--- src/rtl/uart_avalon_bridge_if.sv ---
// uart_avalon_bridge_if: UART framer rx/tx handshake plus Avalon-MM master bus, bundled for the bridge.
interface uart_avalon_bridge_if;
  logic [31:0] rx_data;
  logic [1:0]  rx_ctrl;
  logic        rx_done;
  logic [31:0] tx_data;
  logic        tx_flag;
  logic        tx_done;
  logic [31:0] avm_address;
  logic        avm_read;
  logic        avm_write;
  logic [31:0] avm_writedata;
  logic [3:0]  avm_byteenable;
  logic [31:0] avm_readdata;
  logic        avm_waitrequest;
  modport master (
    input  rx_data, rx_ctrl, rx_done, tx_done, avm_readdata, avm_waitrequest,
    output tx_data, tx_flag, avm_address, avm_read, avm_write, avm_writedata, avm_byteenable
  );
  modport slave (
    output rx_data, rx_ctrl, rx_done, tx_done, avm_readdata, avm_waitrequest,
    input  tx_data, tx_flag, avm_address, avm_read, avm_write, avm_writedata, avm_byteenable
  );
endinterface

--- src/rtl/uart_avalon_bridge.sv ---
// uart_avalon_bridge: decodes UART command words into Avalon-MM single-word reads/writes and returns responses over TX.
module uart_avalon_bridge #(
  parameter bit          AUTO_INC       = 1'b1,
  parameter bit          WRITE_ACK      = 1'b0,
  parameter int unsigned TIMEOUT_CYCLES = 1024,
  parameter logic [31:0] ERR_WORD       = 32'hDEADBEEF
) (
  input  logic                        CLK,
  input  logic                        RST_N,
  uart_avalon_bridge_if.master        bus,
  output logic                        busy,
  output logic [7:0]                  err_count
);
  typedef enum logic [2:0] {IDLE, BUS_WR, BUS_RD, TX_REQ, TX_WAIT} state_e;
  state_e      state_q, state_d;
  logic [31:0] addr_q, addr_d, wdata_q, wdata_d, tx_data_q, tx_data_d, cnt_q, cnt_d;
  logic        read_q, read_d, write_q, write_d, tx_flag_q, tx_flag_d;
  logic [7:0]  err_q, err_d;
  logic [8:0]  err_sum;
  logic        in_bus, tmo, acc, fin, cmd, overrun, illegal;
  assign in_bus  = state_q == BUS_WR || state_q == BUS_RD;
  assign tmo     = TIMEOUT_CYCLES != 0 && in_bus && bus.avm_waitrequest && cnt_q == 32'(TIMEOUT_CYCLES - 1);
  assign acc     = in_bus && !bus.avm_waitrequest;
  assign fin     = acc || tmo;
  assign cmd     = state_q == IDLE && bus.rx_done;
  assign overrun = state_q != IDLE && bus.rx_done;
  assign illegal = cmd && bus.rx_ctrl == 2'b11;
  always_ff @(posedge CLK or negedge RST_N) begin
    if (!RST_N) begin
      state_q   <= IDLE;
      addr_q    <= '0;
      wdata_q   <= '0;
      tx_data_q <= '0;
      cnt_q     <= '0;
      read_q    <= 1'b0;
      write_q   <= 1'b0;
      tx_flag_q <= 1'b0;
      err_q     <= '0;
    end else begin
      state_q   <= state_d;
      addr_q    <= addr_d;
      wdata_q   <= wdata_d;
      tx_data_q <= tx_data_d;
      cnt_q     <= cnt_d;
      read_q    <= read_d;
      write_q   <= write_d;
      tx_flag_q <= tx_flag_d;
      err_q     <= err_d;
    end
  end
  always_comb begin
    state_d = state_q;
    unique case (state_q)
      IDLE:    state_d = !cmd ? IDLE : bus.rx_ctrl == 2'b01 ? BUS_WR : bus.rx_ctrl == 2'b10 ? BUS_RD : IDLE;
      BUS_WR:  if (fin) state_d = WRITE_ACK ? TX_REQ : IDLE;
      BUS_RD:  if (fin) state_d = TX_REQ;
      TX_REQ:  state_d = TX_WAIT;
      TX_WAIT: if (bus.tx_done) state_d = IDLE;
      default: state_d = IDLE;
    endcase
  end
  // Strobes and tx_flag are pure functions of the next state, so they drop on the accepting edge.
  always_comb begin
    read_d    = state_d == BUS_RD;
    write_d   = state_d == BUS_WR;
    tx_flag_d = state_d == TX_WAIT;
    cnt_d     = in_bus && bus.avm_waitrequest ? cnt_q + 32'd1 : 32'd0;
    addr_d    = cmd && bus.rx_ctrl == 2'b00 ? bus.rx_data : acc && AUTO_INC ? addr_q + 32'd4 : addr_q;
    wdata_d   = cmd && bus.rx_ctrl == 2'b01 ? bus.rx_data : wdata_q;
    tx_data_d = fin && (state_q == BUS_RD || WRITE_ACK) ?
                (tmo ? ERR_WORD : state_q == BUS_RD ? bus.avm_readdata : wdata_q) : tx_data_q;
    err_sum   = {1'b0, err_q} + 9'(tmo) + 9'(overrun) + 9'(illegal);
    err_d     = err_sum[8] ? 8'hFF : err_sum[7:0];
  end
  assign bus.tx_data        = tx_data_q;
  assign bus.tx_flag        = tx_flag_q;
  assign bus.avm_address    = addr_q;
  assign bus.avm_read       = read_q;
  assign bus.avm_write      = write_q;
  assign bus.avm_writedata  = wdata_q;
  assign bus.avm_byteenable = 4'b1111;
  assign busy               = state_q != IDLE;
  assign err_count          = err_q;
endmodule

--- src/flat_wrapper.sv ---
// flat-port wrapper written by rule: the top's interface ports become plain ports
module uart_avalon_bridge_flat 
#(
  parameter bit          AUTO_INC       = 1'b1,
  parameter bit          WRITE_ACK      = 1'b0,
  parameter int unsigned TIMEOUT_CYCLES = 1024,
  parameter logic [31:0] ERR_WORD       = 32'hDEADBEEF
)
  (CLK, RST_N, busy, err_count, bus_rx_data, bus_rx_ctrl, bus_rx_done, bus_tx_done, bus_avm_readdata, bus_avm_waitrequest, bus_tx_data, bus_tx_flag, bus_avm_address, bus_avm_read, bus_avm_write, bus_avm_writedata, bus_avm_byteenable);
  uart_avalon_bridge_if bus_i ();
  input  logic CLK;
  input  logic RST_N;
  output logic busy;
  output logic [7:0] err_count;
  input wire logic [$bits(bus_i.rx_data)-1:0] bus_rx_data;
  input wire logic [$bits(bus_i.rx_ctrl)-1:0] bus_rx_ctrl;
  input wire logic [$bits(bus_i.rx_done)-1:0] bus_rx_done;
  input wire logic [$bits(bus_i.tx_done)-1:0] bus_tx_done;
  input wire logic [$bits(bus_i.avm_readdata)-1:0] bus_avm_readdata;
  input wire logic [$bits(bus_i.avm_waitrequest)-1:0] bus_avm_waitrequest;
  output wire logic [$bits(bus_i.tx_data)-1:0] bus_tx_data;
  output wire logic [$bits(bus_i.tx_flag)-1:0] bus_tx_flag;
  output wire logic [$bits(bus_i.avm_address)-1:0] bus_avm_address;
  output wire logic [$bits(bus_i.avm_read)-1:0] bus_avm_read;
  output wire logic [$bits(bus_i.avm_write)-1:0] bus_avm_write;
  output wire logic [$bits(bus_i.avm_writedata)-1:0] bus_avm_writedata;
  output wire logic [$bits(bus_i.avm_byteenable)-1:0] bus_avm_byteenable;
  assign bus_i.rx_data = bus_rx_data;
  assign bus_i.rx_ctrl = bus_rx_ctrl;
  assign bus_i.rx_done = bus_rx_done;
  assign bus_i.tx_done = bus_tx_done;
  assign bus_i.avm_readdata = bus_avm_readdata;
  assign bus_i.avm_waitrequest = bus_avm_waitrequest;
  assign bus_tx_data = bus_i.tx_data;
  assign bus_tx_flag = bus_i.tx_flag;
  assign bus_avm_address = bus_i.avm_address;
  assign bus_avm_read = bus_i.avm_read;
  assign bus_avm_write = bus_i.avm_write;
  assign bus_avm_writedata = bus_i.avm_writedata;
  assign bus_avm_byteenable = bus_i.avm_byteenable;
  uart_avalon_bridge #(.AUTO_INC(AUTO_INC), .WRITE_ACK(WRITE_ACK), .TIMEOUT_CYCLES(TIMEOUT_CYCLES), .ERR_WORD(ERR_WORD)) u_core (.CLK(CLK), .RST_N(RST_N), .bus(bus_i), .busy(busy), .err_count(err_count));
endmodule
--- config.mk ---
export PLATFORM = asap7
export DESIGN_NAME = uart_avalon_bridge_flat
export DESIGN_NICKNAME = d
export VERILOG_FILES = /design/src/rtl/uart_avalon_bridge_if.sv /design/src/rtl/uart_avalon_bridge.sv /design/src/flat_wrapper.sv
export SDC_FILE = /design/constraint.sdc
export NUM_CORES = 1
export LEC_CHECK = 0
export ABC_AREA = 1
export BUFFER_PORTS_ARGS = -buffer_cell BUFx2_ASAP7_75t_R
export CAP_MARGIN = 25
export CORE_MARGIN = 0.75
export CORE_UTILIZATION = 51
export CORNER = BC
export CTS_CLUSTER_DIAMETER = 8
export CTS_CLUSTER_SIZE = 40
export DETAILED_ROUTE_END_ITERATION = 8
export PLACE_DENSITY_LB_ADDON = 0.12
export REMOVE_ABC_BUFFERS = 1
export SYNTH_ARGS = -nofsm -noshare
export SYNTH_HDL_FRONTEND = slang
export SYNTH_SLANG_ARGS = --single-unit
--- constraint.sdc ---
# times in ps, capacitances in fF
create_clock -name CLK -period 250 [get_ports CLK]
set_input_delay 37.5 -clock CLK [delete_from_list [all_inputs] [get_ports CLK]]
set_output_delay 37.5 -clock CLK [all_outputs]
set_load 1 [all_outputs]
* Word-level counts from Yosys, hierarchy flattened *
Cells that the tools add are included.

operators by class
  equality and inequality tests = 11
  reduce and logical (&&, ||, !) cells = 16
  mux-type cells = 13
  $add $sub $neg = 5

operator list
  operator               count
  $mux 32                5
  $add 32x1->32 const B  1
  $add 32x3->32 const B  1
  $eq 32x10->1 const B   1
  $add 9x1->9            2
  $mux 3                 5
  $pmux 3 s5             1
  $add 8x1->9            1
  $eq 3x2->1 const B     3
  $logic_and 1x1->1      9
  $mux 8                 1
  $eq 3x1->1 const B     2
  $eq 3x3->1 const B     2
  $eq 2x2->1 const B     2
  $logic_not 3->1        1
  $reduce_bool 3->1      1
  $eq 2x1->1 const B     1
  $logic_not 2->1        1
  $logic_or 1x1->1       2
  $mux 2                 1
  $reduce_bool 2->1      1
  $logic_not 1->1        1

storage, ports and cells
  input bits = 71
  logic and storage cells = 54
  bits in registers = 142

* Logic depth before layout (Yosys ltp) *
Gate-level depths: netlist of run 1.

  depth after elaboration = 8
  mapped depth = 11

* Worst setup path before layout of run 1 *
OpenSTA, ideal clock, no wires.

  kind = register to register
  start point = register u_core.state_q[2]
  end point = register u_core.err_q[2] (netlist: u_core.err_count[2])
  arrival time = 249.4 ps
  setup slack = -14.6 ps
  setup time = 15.1 ps
  cell stages (with the launch flop) = 12
  cell sequence = DFFASRHQNx1 -> NAND2x2 -> OR2x2 -> BUFx6f -> AOI21x1 -> BUFx3 -> AND4x1 -> BUFx3 -> NAND2x1 -> FAx1 -> XOR2x2 -> NAND2x1

between the ends
  longest elaborated chain between the ends = 8
  elaborated cells between the ends (all ways) = 14
  those cells by class = 3 x add/sub; 2 x eq/ne; 1 x mux; 8 x reduce/logical

RTL lines
  element                                   RTL line                  source
  start, declared                           uart_avalon_bridge.sv:15  state_e state_q, state_d;
  start signal, assigned                    uart_avalon_bridge.sv:40  state_q <= state_d;
  $eq 3x1->1 or $eq 3x2->1 (tied branches)  uart_avalon_bridge.sv:21  assign in_bus = state_q == BUS_WR || state_q == BUS_RD;
  $logic_or 1x1->1                          uart_avalon_bridge.sv:21
  $logic_and 1x1->1 (2 in a row)            uart_avalon_bridge.sv:22  assign tmo = TIMEOUT_CYCLES != 0 && in_bus && bus.avm_waitrequest && cnt_q == 32'(TIMEOUT_CYCLES - 1);
  $add 8x1->9                               uart_avalon_bridge.sv:72  err_sum = {1'b0, err_q} + 9'(tmo) + 9'(overrun) + 9'(illegal);
  $add 9x1->9                               uart_avalon_bridge.sv:72
  $add 9x1->9 *                             uart_avalon_bridge.sv:72
  $mux 8 *                                  uart_avalon_bridge.sv:73  err_d = err_sum[8] ? 8'hFF : err_sum[7:0];
  via u_core.err_d[2]                       uart_avalon_bridge.sv:18  logic [7:0] err_q, err_d;
  end signal, assigned                      uart_avalon_bridge.sv:48  err_q <= err_d;
  end, declared                             uart_avalon_bridge.sv:18

Mark *: on every way through the listed nets, which the timed path passes. The rest lies on a longest branch.
A chain may end at the register's enable or synchronous reset.

* Worst setup path in the final report of run 1 *
  start point = register u_core.cnt_q[4]
  end point = register u_core.cnt_q[31]

between the ends
  longest elaborated chain between the ends = 2

RTL lines
  element                 RTL line                  source
  start, declared         uart_avalon_bridge.sv:16  logic [31:0] addr_q, addr_d, wdata_q, wdata_d, tx_data_q, tx_data_d, cnt_q, cnt_d;
  start signal, assigned  uart_avalon_bridge.sv:44  cnt_q <= cnt_d;
  $add 32x1->32           uart_avalon_bridge.sv:67  cnt_d = in_bus && bus.avm_waitrequest ? cnt_q + 32'd1 : 32'd0;
  $mux 32                 uart_avalon_bridge.sv:67
  via u_core.cnt_d[31]    uart_avalon_bridge.sv:16

The timed path passes the listed nets, and every way through them passes these cells.

==> results of run 1 <==
-- cell usage in the layout (no fill, tap or decap), types with 2 or more instances in the layout --
cell type / netlist / layout
NOR2x1: 105 / 105
BUFx3: 8 / 16
NAND2x2: 2 / 3
AO21x1: 75 / 75
NOR2x2: 4 / 4
BUFx2: 26 / 260
INVx5: 0 / 3
INVx1: 155 / 155
AND4x1: 6 / 5
BUFx6f: 2 / 8
XOR2x2: 15 / 15
AO22x1: 5 / 5
OA22x2: 16 / 16
BUFx12: 0 / 2
OA211x2: 3 / 3
INVx3: 1 / 5
AND3x1: 40 / 40
AO221x1: 4 / 4
INVx2: 3 / 3
NOR3x1: 5 / 5
OR4x1: 19 / 19
AND5x1: 2 / 2
NAND3x2: 3 / 3
INVx4: 0 / 5
OR5x1: 2 / 2
NAND2x1: 79 / 78
AND2x2: 26 / 26
NAND3x1: 6 / 6
AND2x4: 2 / 2
DFFASRHQNx1: 141 / 141
OR2x2: 3 / 3
OA21x2: 10 / 10
AOI21x1: 19 / 19
OAI21x1: 46 / 46
TIEHIx1: 1 / 145
AOI22x1: 18 / 18
BUFx10: 0 / 17
-- what timing repair did --
action                                  CTS  global route
setup buffers                             0             1
endpoints found under the hold margin   113            23
endpoints found under the setup margin    0            25
resized for setup                         0             2
hold buffers                             60            22
-- path summary, 6_finish.rpt --
check                      slack [ps]  depth (start not counted)                            to
setup reg to reg                   11                         10              u_core.cnt_q[31]
hold / removal                      2                          2  u_core.bus.avm_writedata[19]
hold reg to reg                    38                          1        u_core.bus.tx_data[14]
min in group CLK                    2                          4    u_core.bus.avm_address[30]
setup / recovery                   11                         10              u_core.cnt_q[31]
max in group asynchronous         164                          3    u_core.bus.avm_address[12]
-- layer usage --
metal | vias to the layer above | track usage (%) | share of wire [%]
M1 | 3425 | - | -
M2 | 4892 | 26.92 | 38
M3 | 584 | 21.18 | 48
M4 | 101 | 3.234 | 11
M5 | 0 | 3.224 | 3.1
M6 | 0 | 0 | 0
M7 | - | 0 | 0
-- cell type report --
type / instances / share of cell area [%]
clock buffers: 20 / 2.597
clock inverters: 12 / 0.6881
inverters: 159 / 4.671
multi-input cells: 520 / 35.78
flip-flops and latches: 141 / 35.53
well taps: 110 / 2.132
tie cells: 145 / 4.216
repair buffers: 284 / 14.39
-- power breakdown --
group	internal (mW)	switching [mW]
Clock	0.464	0.367
Sequential	1.20	0.259
Combinational	0.968	0.997
-- Yosys cell counts (8+ instances only) --
cell / count
AND2x2: 26
AO21x1: 75
DFFASRHQNx1: 141
OA22x2: 16
OR4x1: 19
INVx1: 155
OA21x2: 10
AOI22x1: 18
OAI21x1: 46
BUFx2: 26
AND3x1: 40
XOR2x2: 15
BUFx3: 8
NOR2x1: 105
AOI21x1: 19
NAND2x1: 79
-- critical path: stages (launching register included) --
cell and delay (ps):
DFFASRHQNx1 52, NOR2x2 14, NAND2x1 17, INVx1 9, NAND2x1 16, OR4x1 30, NOR2x1 20, NAND2x1 20
NOR2x1 16, AND2x2 19, NOR2x1 7
-- state kept, by name, indices dropped and copies added (netlist names) --
register                  cells
u_core.bus.avm_address       32
u_core.bus.avm_writedata     32
u_core.bus.tx_data           32
u_core.cnt_q                 32
u_core.err_count              8
u_core.state_q                3
u_core.bus.avm_read           1
u_core.bus.avm_write          1
-- cell families (layout without fill, tap and decap cells) --
kind of cell | count (synthesis) | in the layout | share of synthesized area [%]
simple gates | 306 | 306 | 24.88
other cells | 1 | 145 | 0.03725
flops | 141 | 141 | 45.52
xor+xnor | 15 | 15 | 2.049
buf+inv | 196 | 475 | 8.667
compound gates | 198 | 198 | 18.67
fa+ha+maj | 1 | 1 | 0.1738
==> flow_metrics.py, run 1 <==
metrics = {
    "power": {
        "ir_worst_vdd_mv": 8.526,
        "leakage_nw": 72.37,
        "total_power_mw": 4.251,
        "p_per_area_mw_per_mm2": 28260,
    },
    "sta": {
        "slew_headroom_pct": 61.39,
        "fmax_mhz": 4192,
        "tns_ps": 0,
        "rsz0062_at_grt": "no",
        "layout_min_cycle_time_ps": 238.6,
        "finClkSkew_ps": 4.330,
        "slew_viol_final": 0,
        "tightest_slew_ps": 123.5,
        "setup_ws_ps": 11.44,
        "finalSetupViolCount": 0,
        "final_hold_viol_count": 0,
        "whs_ps": 1.806,
        "finalCritPeriodShare_pct": 95.42,
    },
    "global_routing": {
        "grt_pass1_wl_um": 4014,
        "grt_remaining_overflow": 0,
        "grt_usage_pct": 11.06,
        "grt_pass1_vias": 8234,
        "grt_max_degree": 49,
    },
    "flow_run": {
        "cap_violations": 0,
    },
    "placed_design": {
        "place_hpwl_um": 1917,
        "io_buffers": 178,
        "routabilityCongestion": 0.5667,
        "placed_area_um2": 139.3,
        "pre_cts_ws_ps": 10.86,
        "place_inst": 1276,
    },
    "routing": {
        "drc_errors": 0,
        "m2_length_um": 967,
        "m4_length_um": 278,
        "initialDrtViolationCount": 208,
        "wl_um": 2525,
        "via_per_inst": 6.472,
        "wl_m3_um": 1200,
        "post_drt_wl_per_cell_um": 1.815,
        "ant_nets": 0,
        "dr.pass1.iters": 4,
        "num_vias": 9002,
    },
    "die": {
        "start_util_pct": 52.30,
        "die_area_um2": 278.0,
        "io_pins": 183,
        "dieWidth_um": 16.67,
        "core_um2": 224.5,
        "die_y_um": 16.67,
        "rows": 55,
    },
    "layout": {
        "nets": 1340,
        "multi_input_area_um2": 53.83,
        "final_util_pct": 67.01,
        "diodes": 0,
        "stdcell_area_um2": 150.5,
        "fill_cells": 1294,
        "drive_gt1_share_pct": 31.85,
        "fin_cells": 1391,
        "syn_to_final_growth_pct": 28.12,
        "ff_latch_area_um2": 53.45,
    },
    "clocking": {
        "path_clk_slew_ps": 13,
        "clock_latency_ps": 63,
        "cts_root_buf": "BUFx4",
        "clockBufferDepth": 2,
        "htreeDepth": 4,
        "cts_tree": "built",
        "cts_sinks": 141,
        "cts-buffers-inserted": 17,
    },
    "synth": {
        "netlist_area_um2": 117.4,
        "ys.flop_type": "DFFASRHQNx1",
        "yosys_warnings": 1,
        "synth.area.top_cells": "DFFASRHQNx1 46%, NOR2x1 7.8%, NAND2x1 5.9%, INVx1 5.8%, AO21x1 5.6%",
        "post_synth_inst_count": 858,
        "synth-seq-cells": 141,
        "synth_top_area_share_pct": 45.52,
        "syn_area_per_cell_um2": 0.1369,
        "ys_types": 39,
        "synth-async-reset-ratio_pct": 100.0,
        "ys_seq_area_share_pct": 45.52,
        "yosysTopAreaCell": "DFFASRHQNx1",
    },
    "critical_path": {
        "crit_type": "flip-flop to flip-flop",
        "startpoint": "u_core.cnt_q[4]",
        "arrival_ps": 286,
        "worstReg2RegStart": "u_core.cnt_q[4]",
        "worstSetupStartpointType": "flip-flop",
        "cp_max_fo": 5,
        "worstPathRequired_ps": 298,
        "endpoint_kind": "flip-flop",
    },
    "status": {
        "status": "finished, final reports clean",
    },
    "worst_hold_path": {
        "hold_path.class": "input pin to async pin",
    },
}
(Power assumes the default switching activity.)
==> run 2, diff against run 1 <==
Settings changed: BUFFER_PORTS_ARGS -buffer_cell BUFx2_ASAP7_75t_R to unset, CORE_UTILIZATION 51 to 55, DONT_BUFFER_PORTS set to 1.
==> flow_metrics.py, run 2 (synthesis gave the netlist of run 1 again) <==
metrics = {
    "status": {
        "status": "complete, but fails checks",
        "violations": "negative hold slack",
    },
    "global_routing": {
        "grt_remaining_overflow": 0,
        "grt_max_degree": 142,
        "grt_usage_pct": 11.73,
        "grt_pass1_vias": 7923,
        "grt_pass1_wl_um": 4000,
    },
    "critical_path": {
        "endpoint_kind": "flip-flop",
        "worstReg2RegStart": "u_core.cnt_q[5]",
        "r2r_slack_ps": 4,
        "worstReg2RegEnd": "u_core.bus.tx_data[21]",
        "worstSetupStartpointType": "flip-flop",
        "cp_max_fo": 33,
        "crit_type": "flip-flop to flip-flop",
        "reg2regPathDepth": 11,
        "arrival_ps": 303,
        "worstPathRequired_ps": 307,
    },
    "sta": {
        "slew_viol_final": 0,
        "setup_ws_ps": 4.112,
        "finalSetupViolCount": 0,
        "fmax_mhz": 4067,
        "whs_ps": -12.16,
        "slew_headroom_pct": 6.439,
        "layout_min_cycle_time_ps": 245.9,
        "tightest_slew_ps": 299.4,
        "finClkSkew_ps": 4.699,
        "final_hold_viol_count": 4,
        "finalCritPeriodShare_pct": 98.36,
        "tns_ps": 0,
    },
    "layout": {
        "fin_cells": 1299,
        "final_util_pct": 69.12,
        "diodes": 0,
        "nets": 1252,
        "drive_gt1_share_pct": 26.91,
        "syn_to_final_growth_pct": 22.81,
        "mostFrequentLayoutCell": "BUFx2",
        "final_cell_mix": "168 x BUFx2, 154 x INVx1, 145 x TIEHIx1, 141 x DFFASRHQNx1, 105 x NOR2x1",
        "fill_cells": 1087,
    },
    "placed_design": {
        "io_buffers": 0,
        "pre_cts_ws_ps": 13.12,
        "routabilityCongestion": 0.5522,
        "place_hpwl_um": 1740,
        "place_inst": 1093,
    },
    "clocking": {
        "clock_latency_ps": 63,
        "cts_tree": "built",
        "cts_root_buf": "BUFx4",
        "cts_sinks": 141,
        "clockBufferDepth": 2,
        "htreeDepth": 4,
        "cts-buffers-inserted": 17,
        "path_clk_slew_ps": 13,
    },
    "die": {
        "start_util_pct": 56.28,
        "rows": 53,
        "die_area_um2": 259.6,
        "die_y_um": 16.11,
        "dieWidth_um": 16.11,
        "core_um2": 208.6,
        "io_pins": 183,
    },
    "power": {
        "leakage_nw": 69.33,
        "ir_worst_vdd_mv": 7.853,
        "p_per_area_mw_per_mm2": 28630,
        "total_power_mw": 4.128,
    },
    "routing": {
        "via_per_inst": 6.678,
        "post_drt_wl_per_cell_um": 1.931,
        "initialDrtViolationCount": 204,
        "dr.pass1.iters": 4,
        "wl_um": 2509,
        "num_vias": 8675,
        "ant_nets": 0,
        "drc_errors": 0,
    },
    "flow_run": {
        "cap_violations": 0,
    },
    "worst_hold_path": {
        "hold_path.class": "input pin to async pin",
    },
}
run 2: changes by cell type in the layout (fill, tap and decap cells not counted):
cell / change
BUFx6f: -5
CKINVDCx5p33: +1
INVx3: -3
BUFx12: +1
BUFx8: +1
BUFx3: +9
BUFx2: -92
INVx1: -1
INVx2: +1
run 2: stage by stage:
| stage | instance area (um^2) | hold slack [ps] |
|---|---|---|
| 6_report | 144.2 | -12.16 |
| 5_1_grt | 144.2 | -9.475 |
| 4_1_cts | 142.7 | 0.09209 |
| 3_5_place_dp | 125.8 | 27.70 |
| 3_3_place_gp | 125.8 | 28.90 |
| 2_1_floorplan | 120.6 | 20.60 |
run 2: critical path, cell delays in order (launching register included):
cell and delay [ps]:
DFFASRHQNx1 48, NOR2x2 17, NAND2x2 14, INVx1 8, NAND2x1 17, NOR2x1 19, NAND3x2 20, AND2x4 17
NOR2x2 9, BUFx10 23, OA22x2 24, BUFx2 14
run 2: area by class of cell:
class | instances | area, um^2 | share of cell area, %
Tap cell | 106 | 3.091 | 2.143
Clock inverter | 10 | 1.137 | 0.7886
Tie cell | 145 | 6.342 | 4.398
Clock buffer | 22 | 4.214 | 2.922
Timing Repair Buffer | 196 | 15.10 | 10.47
Inverter | 159 | 7.042 | 4.883
Multi-Input combinational cell | 520 | 53.83 | 37.33
Sequential cell | 141 | 53.45 | 37.06
run 2: per-layer routing:
layer	GRT usage, %	up-vias	routed length, um
M5	3.194	0	82
M2	29.09	4714	932
M7	0	-	0
M3	22.08	603	1175
M1	-	3249	-
M6	0	0	0
M4	3.673	109	319
run 2: where the power goes:
group          internal [mW]  switching [mW]
registers               1.20           0.252
logic                  0.843           0.968
clock network          0.494           0.374
total                   2.53            1.59
run 2: timing repair:
action                     CTS  global route
setup endpoints to repair    0            12
setup buffers                0             7
hold endpoints to repair   240            10
hold buffers               157            10
run 2: worst max path at each step:
stage / start / to / slack (ps) / cells past startpoint
final: u_core.cnt_q[5] / u_core.bus.tx_data[21] / 4 / 11
after global routing: u_core.cnt_q[5] / u_core.bus.tx_data[25] / -0.6 / 11
after CTS: u_core.cnt_q[5] / u_core.bus.tx_data[19] / 4 / 11
after detailed placement: u_core.cnt_q[5] / u_core.cnt_q[31] / 13 / 10
after global placement: u_core.cnt_q[5] / u_core.cnt_q[31] / 18 / 10
after floorplan: u_core.state_q[0] / u_core.bus.avm_read / -122 / 8
==> run 3, diff against run 2 <==
Settings changed: CTS_CLUSTER_DIAMETER 8 to 5, PLACE_DENSITY set to 0.76, PLACE_DENSITY_LB_ADDON 0.12 to unset.
==> flow_metrics.py, run 3 (synthesis gave the netlist of run 1 again) <==
metrics = {
    "sta": {
        "final_hold_viol_count": 1,
        "layout_min_cycle_time_ps": 244.4,
        "slew_headroom_pct": -3.987,
        "rsz0062_at_grt": "yes",
        "fmax_mhz": 4091,
        "whs_ps": -0.4491,
        "tightest_slew_ps": 332.8,
        "finalCritPeriodShare_pct": 97.77,
        "finalSetupViolCount": 0,
        "finClkSkew_ps": 3.727,
        "slew_viol_final": 43,
    },
    "critical_path": {
        "worstReg2RegEnd": "u_core.bus.avm_address[31]",
        "r2r_slack_ps": 6,
        "arrival_ps": 292,
        "worstReg2RegStart": "u_core.bus.avm_address[2]",
        "crit_type": "flip-flop to flip-flop",
        "cp_slowest_stage_delay_ps": 45,
        "reg2regPathDepth": 12,
        "cp_max_fo": 5,
        "endpoint_kind": "flip-flop",
        "crit_chain": "NOR2x1 -> AND3x2 -> NAND2x1 -> NOR2x2 -> NAND2x2 -> INVx3 -> NAND3x2 -> INVx1 -> NAND2x1 -> NOR2x1 -> OAI21x1 -> BUFx2",
        "worstSetupStartpointType": "flip-flop",
        "cpMaxStageDelayCell": "DFFASRHQNx1",
        "worstPathRequired_ps": 298,
    },
    "power": {
        "combPwrFrac_pct": 44.2,
        "switching_share_pct": 38.27,
        "switchingPower_mw": 1.583,
        "p_int_mw": 2.553,
        "p_per_area_mw_per_mm2": 28810,
        "ir_worst_vdd_mv": 8.684,
        "pwr-share-clk_pct": 20.5,
        "leakage_nw": 68.78,
        "seqPwrFrac_pct": 35.3,
    },
    "clocking": {
        "htreeDepth": 4,
        "path_clk_slew_ps": 13,
        "clock_latency_ps": 62,
        "cts_sinks": 141,
        "cts-buffers-inserted": 17,
        "cts_root_buf": "BUFx4",
        "cts_tree": "built",
        "clockBufferDepth": 2,
    },
    "routing": {
        "drc_errors": 0,
        "initialDrtViolationCount": 178,
        "ant_nets": 0,
        "dr.pass1.iters": 4,
        "num_vias": 8794,
        "via_per_inst": 6.791,
        "wl_um": 2527,
        "post_drt_wl_per_cell_um": 1.951,
    },
    "die": {
        "core_um2": 208.6,
        "dieWidth_um": 16.11,
        "start_util_pct": 56.28,
        "io_pins": 183,
        "rows": 53,
        "die_y_um": 16.11,
        "die_area_um2": 259.6,
    },
    "layout": {
        "mostFrequentLayoutCell": "BUFx2",
        "final_util_pct": 68.80,
        "nets": 1249,
        "final_cell_mix": "165 x BUFx2, 155 x INVx1, 145 x TIEHIx1, 141 x DFFASRHQNx1, 105 x NOR2x1",
        "syn_to_final_growth_pct": 22.24,
        "drive_gt1_share_pct": 26.58,
        "fin_cells": 1295,
        "diodes": 0,
    },
    "status": {
        "violations": "negative hold slack, max-slew violations",
        "status": "complete, but fails checks",
    },
    "global_routing": {
        "grt_usage_pct": 11.74,
        "grt_pass1_vias": 8006,
        "grt_pass1_wl_um": 3974,
        "use_m3_pct": 23.24,
        "grtUsagem4_pct": 3.703,
        "grt.busiest_layer": "M2",
        "grt_remaining_overflow": 0,
        "grt_max_degree": 142,
        "grt_use_m2_pct": 27.19,
    },
    "placed_design": {
        "routabilityCongestion": 0.5915,
        "io_buffers": 0,
        "place_hpwl_um": 1776,
        "place_inst": 1093,
    },
    "flow_run": {
        "cap_violations": 0,
    },
    "worst_hold_path": {
        "hold_path.class": "input pin to async pin",
    },
}
==> run 3: cell count changes in the layout (fill, tap and decap cells not counted), sizes merged <==
cell     previous run  this run
BUF               218       215
CKINVDC             1         0
==> run 3: power groups by stage <==
stage               sequential (mW)  combinational, mW  clock [mW]
finish                         1.46               1.83       0.848
global route                   1.47               1.92       0.883
CTS                            1.46               1.80       0.853
detailed placement             1.47               1.56           0
global placement               1.46               1.55           0
floorplan                      1.43               1.39           0
==> run 3: what timing repair did <==
action                     CTS  global route
setup buffers                0             6
hold endpoints to repair   241            26
hold buffers               155            10
setup endpoints to repair    0            12
==> run 3: final cells by class <==
| type | count | area, um^2 |
|---|---|---|
| Clock buffer | 22 | 4.316 |
| Clock inverter | 9 | 0.6998 |
| Fill cell | 1029 | 65.10 |
| Inverter | 159 | 7.042 |
| Multi-Input combinational cell | 520 | 53.79 |
| Sequential cell | 141 | 53.45 |
| Tap cell | 106 | 3.091 |
| Tie cell | 145 | 6.342 |
| Timing Repair Buffer | 193 | 14.81 |
==> run 3: worst max-delay path: cells and delay by family, from the launching register on <==
kind / cells / cell delay, ps
AND/OR/NAND/NOR: 8 / 131
flip-flops: 1 / 45
buffers and inverters: 3 / 40
AO/OA/AOI/OAI: 1 / 11
==> run 3: how the worst max path moves through the flow <==
stage / cells past startpoint / startpoint / endpoint / slack [ps]
after floorplan: 8 / u_core.state_q[0] / u_core.bus.avm_read / -122
after global placement: 10 / u_core.cnt_q[5] / u_core.cnt_q[31] / 16
after detailed placement: 10 / u_core.cnt_q[5] / u_core.cnt_q[31] / 13
after CTS: 12 / u_core.bus.avm_address[2] / u_core.bus.avm_address[31] / 4
after global routing: 10 / u_core.state_q[2] / u_core.err_count[5] / -2
final: 12 / u_core.bus.avm_address[2] / u_core.bus.avm_address[31] / 6
==> run 3: routing by layer <==
metal	routed length, um	vias to the layer above
M7	0	-
M2	879	4781
M6	0	0
M1	-	3243
M4	322	121
M5	96	0
M3	1228	649
==> run 3: stage by stage <==
step / TNS (ps) / cell area, um^2 / worst slack, ps / power, mW / hold WS, ps
after global routing: -2.463 / 143.5 / -1.719 / 4.273 / 0.1540
after floorplan: -7919 / 120.6 / -121.8 / 2.819 / 20.60
after detailed placement: 0 / 125.8 / 13.18 / 3.029 / 28.46
after global placement: 0 / 125.8 / 16.41 / 3.010 / 28.45
final: 0 / 143.5 / 5.572 / 4.136 / -0.4491
after CTS: 0 / 142.3 / 4.076 / 4.106 / 0.08127
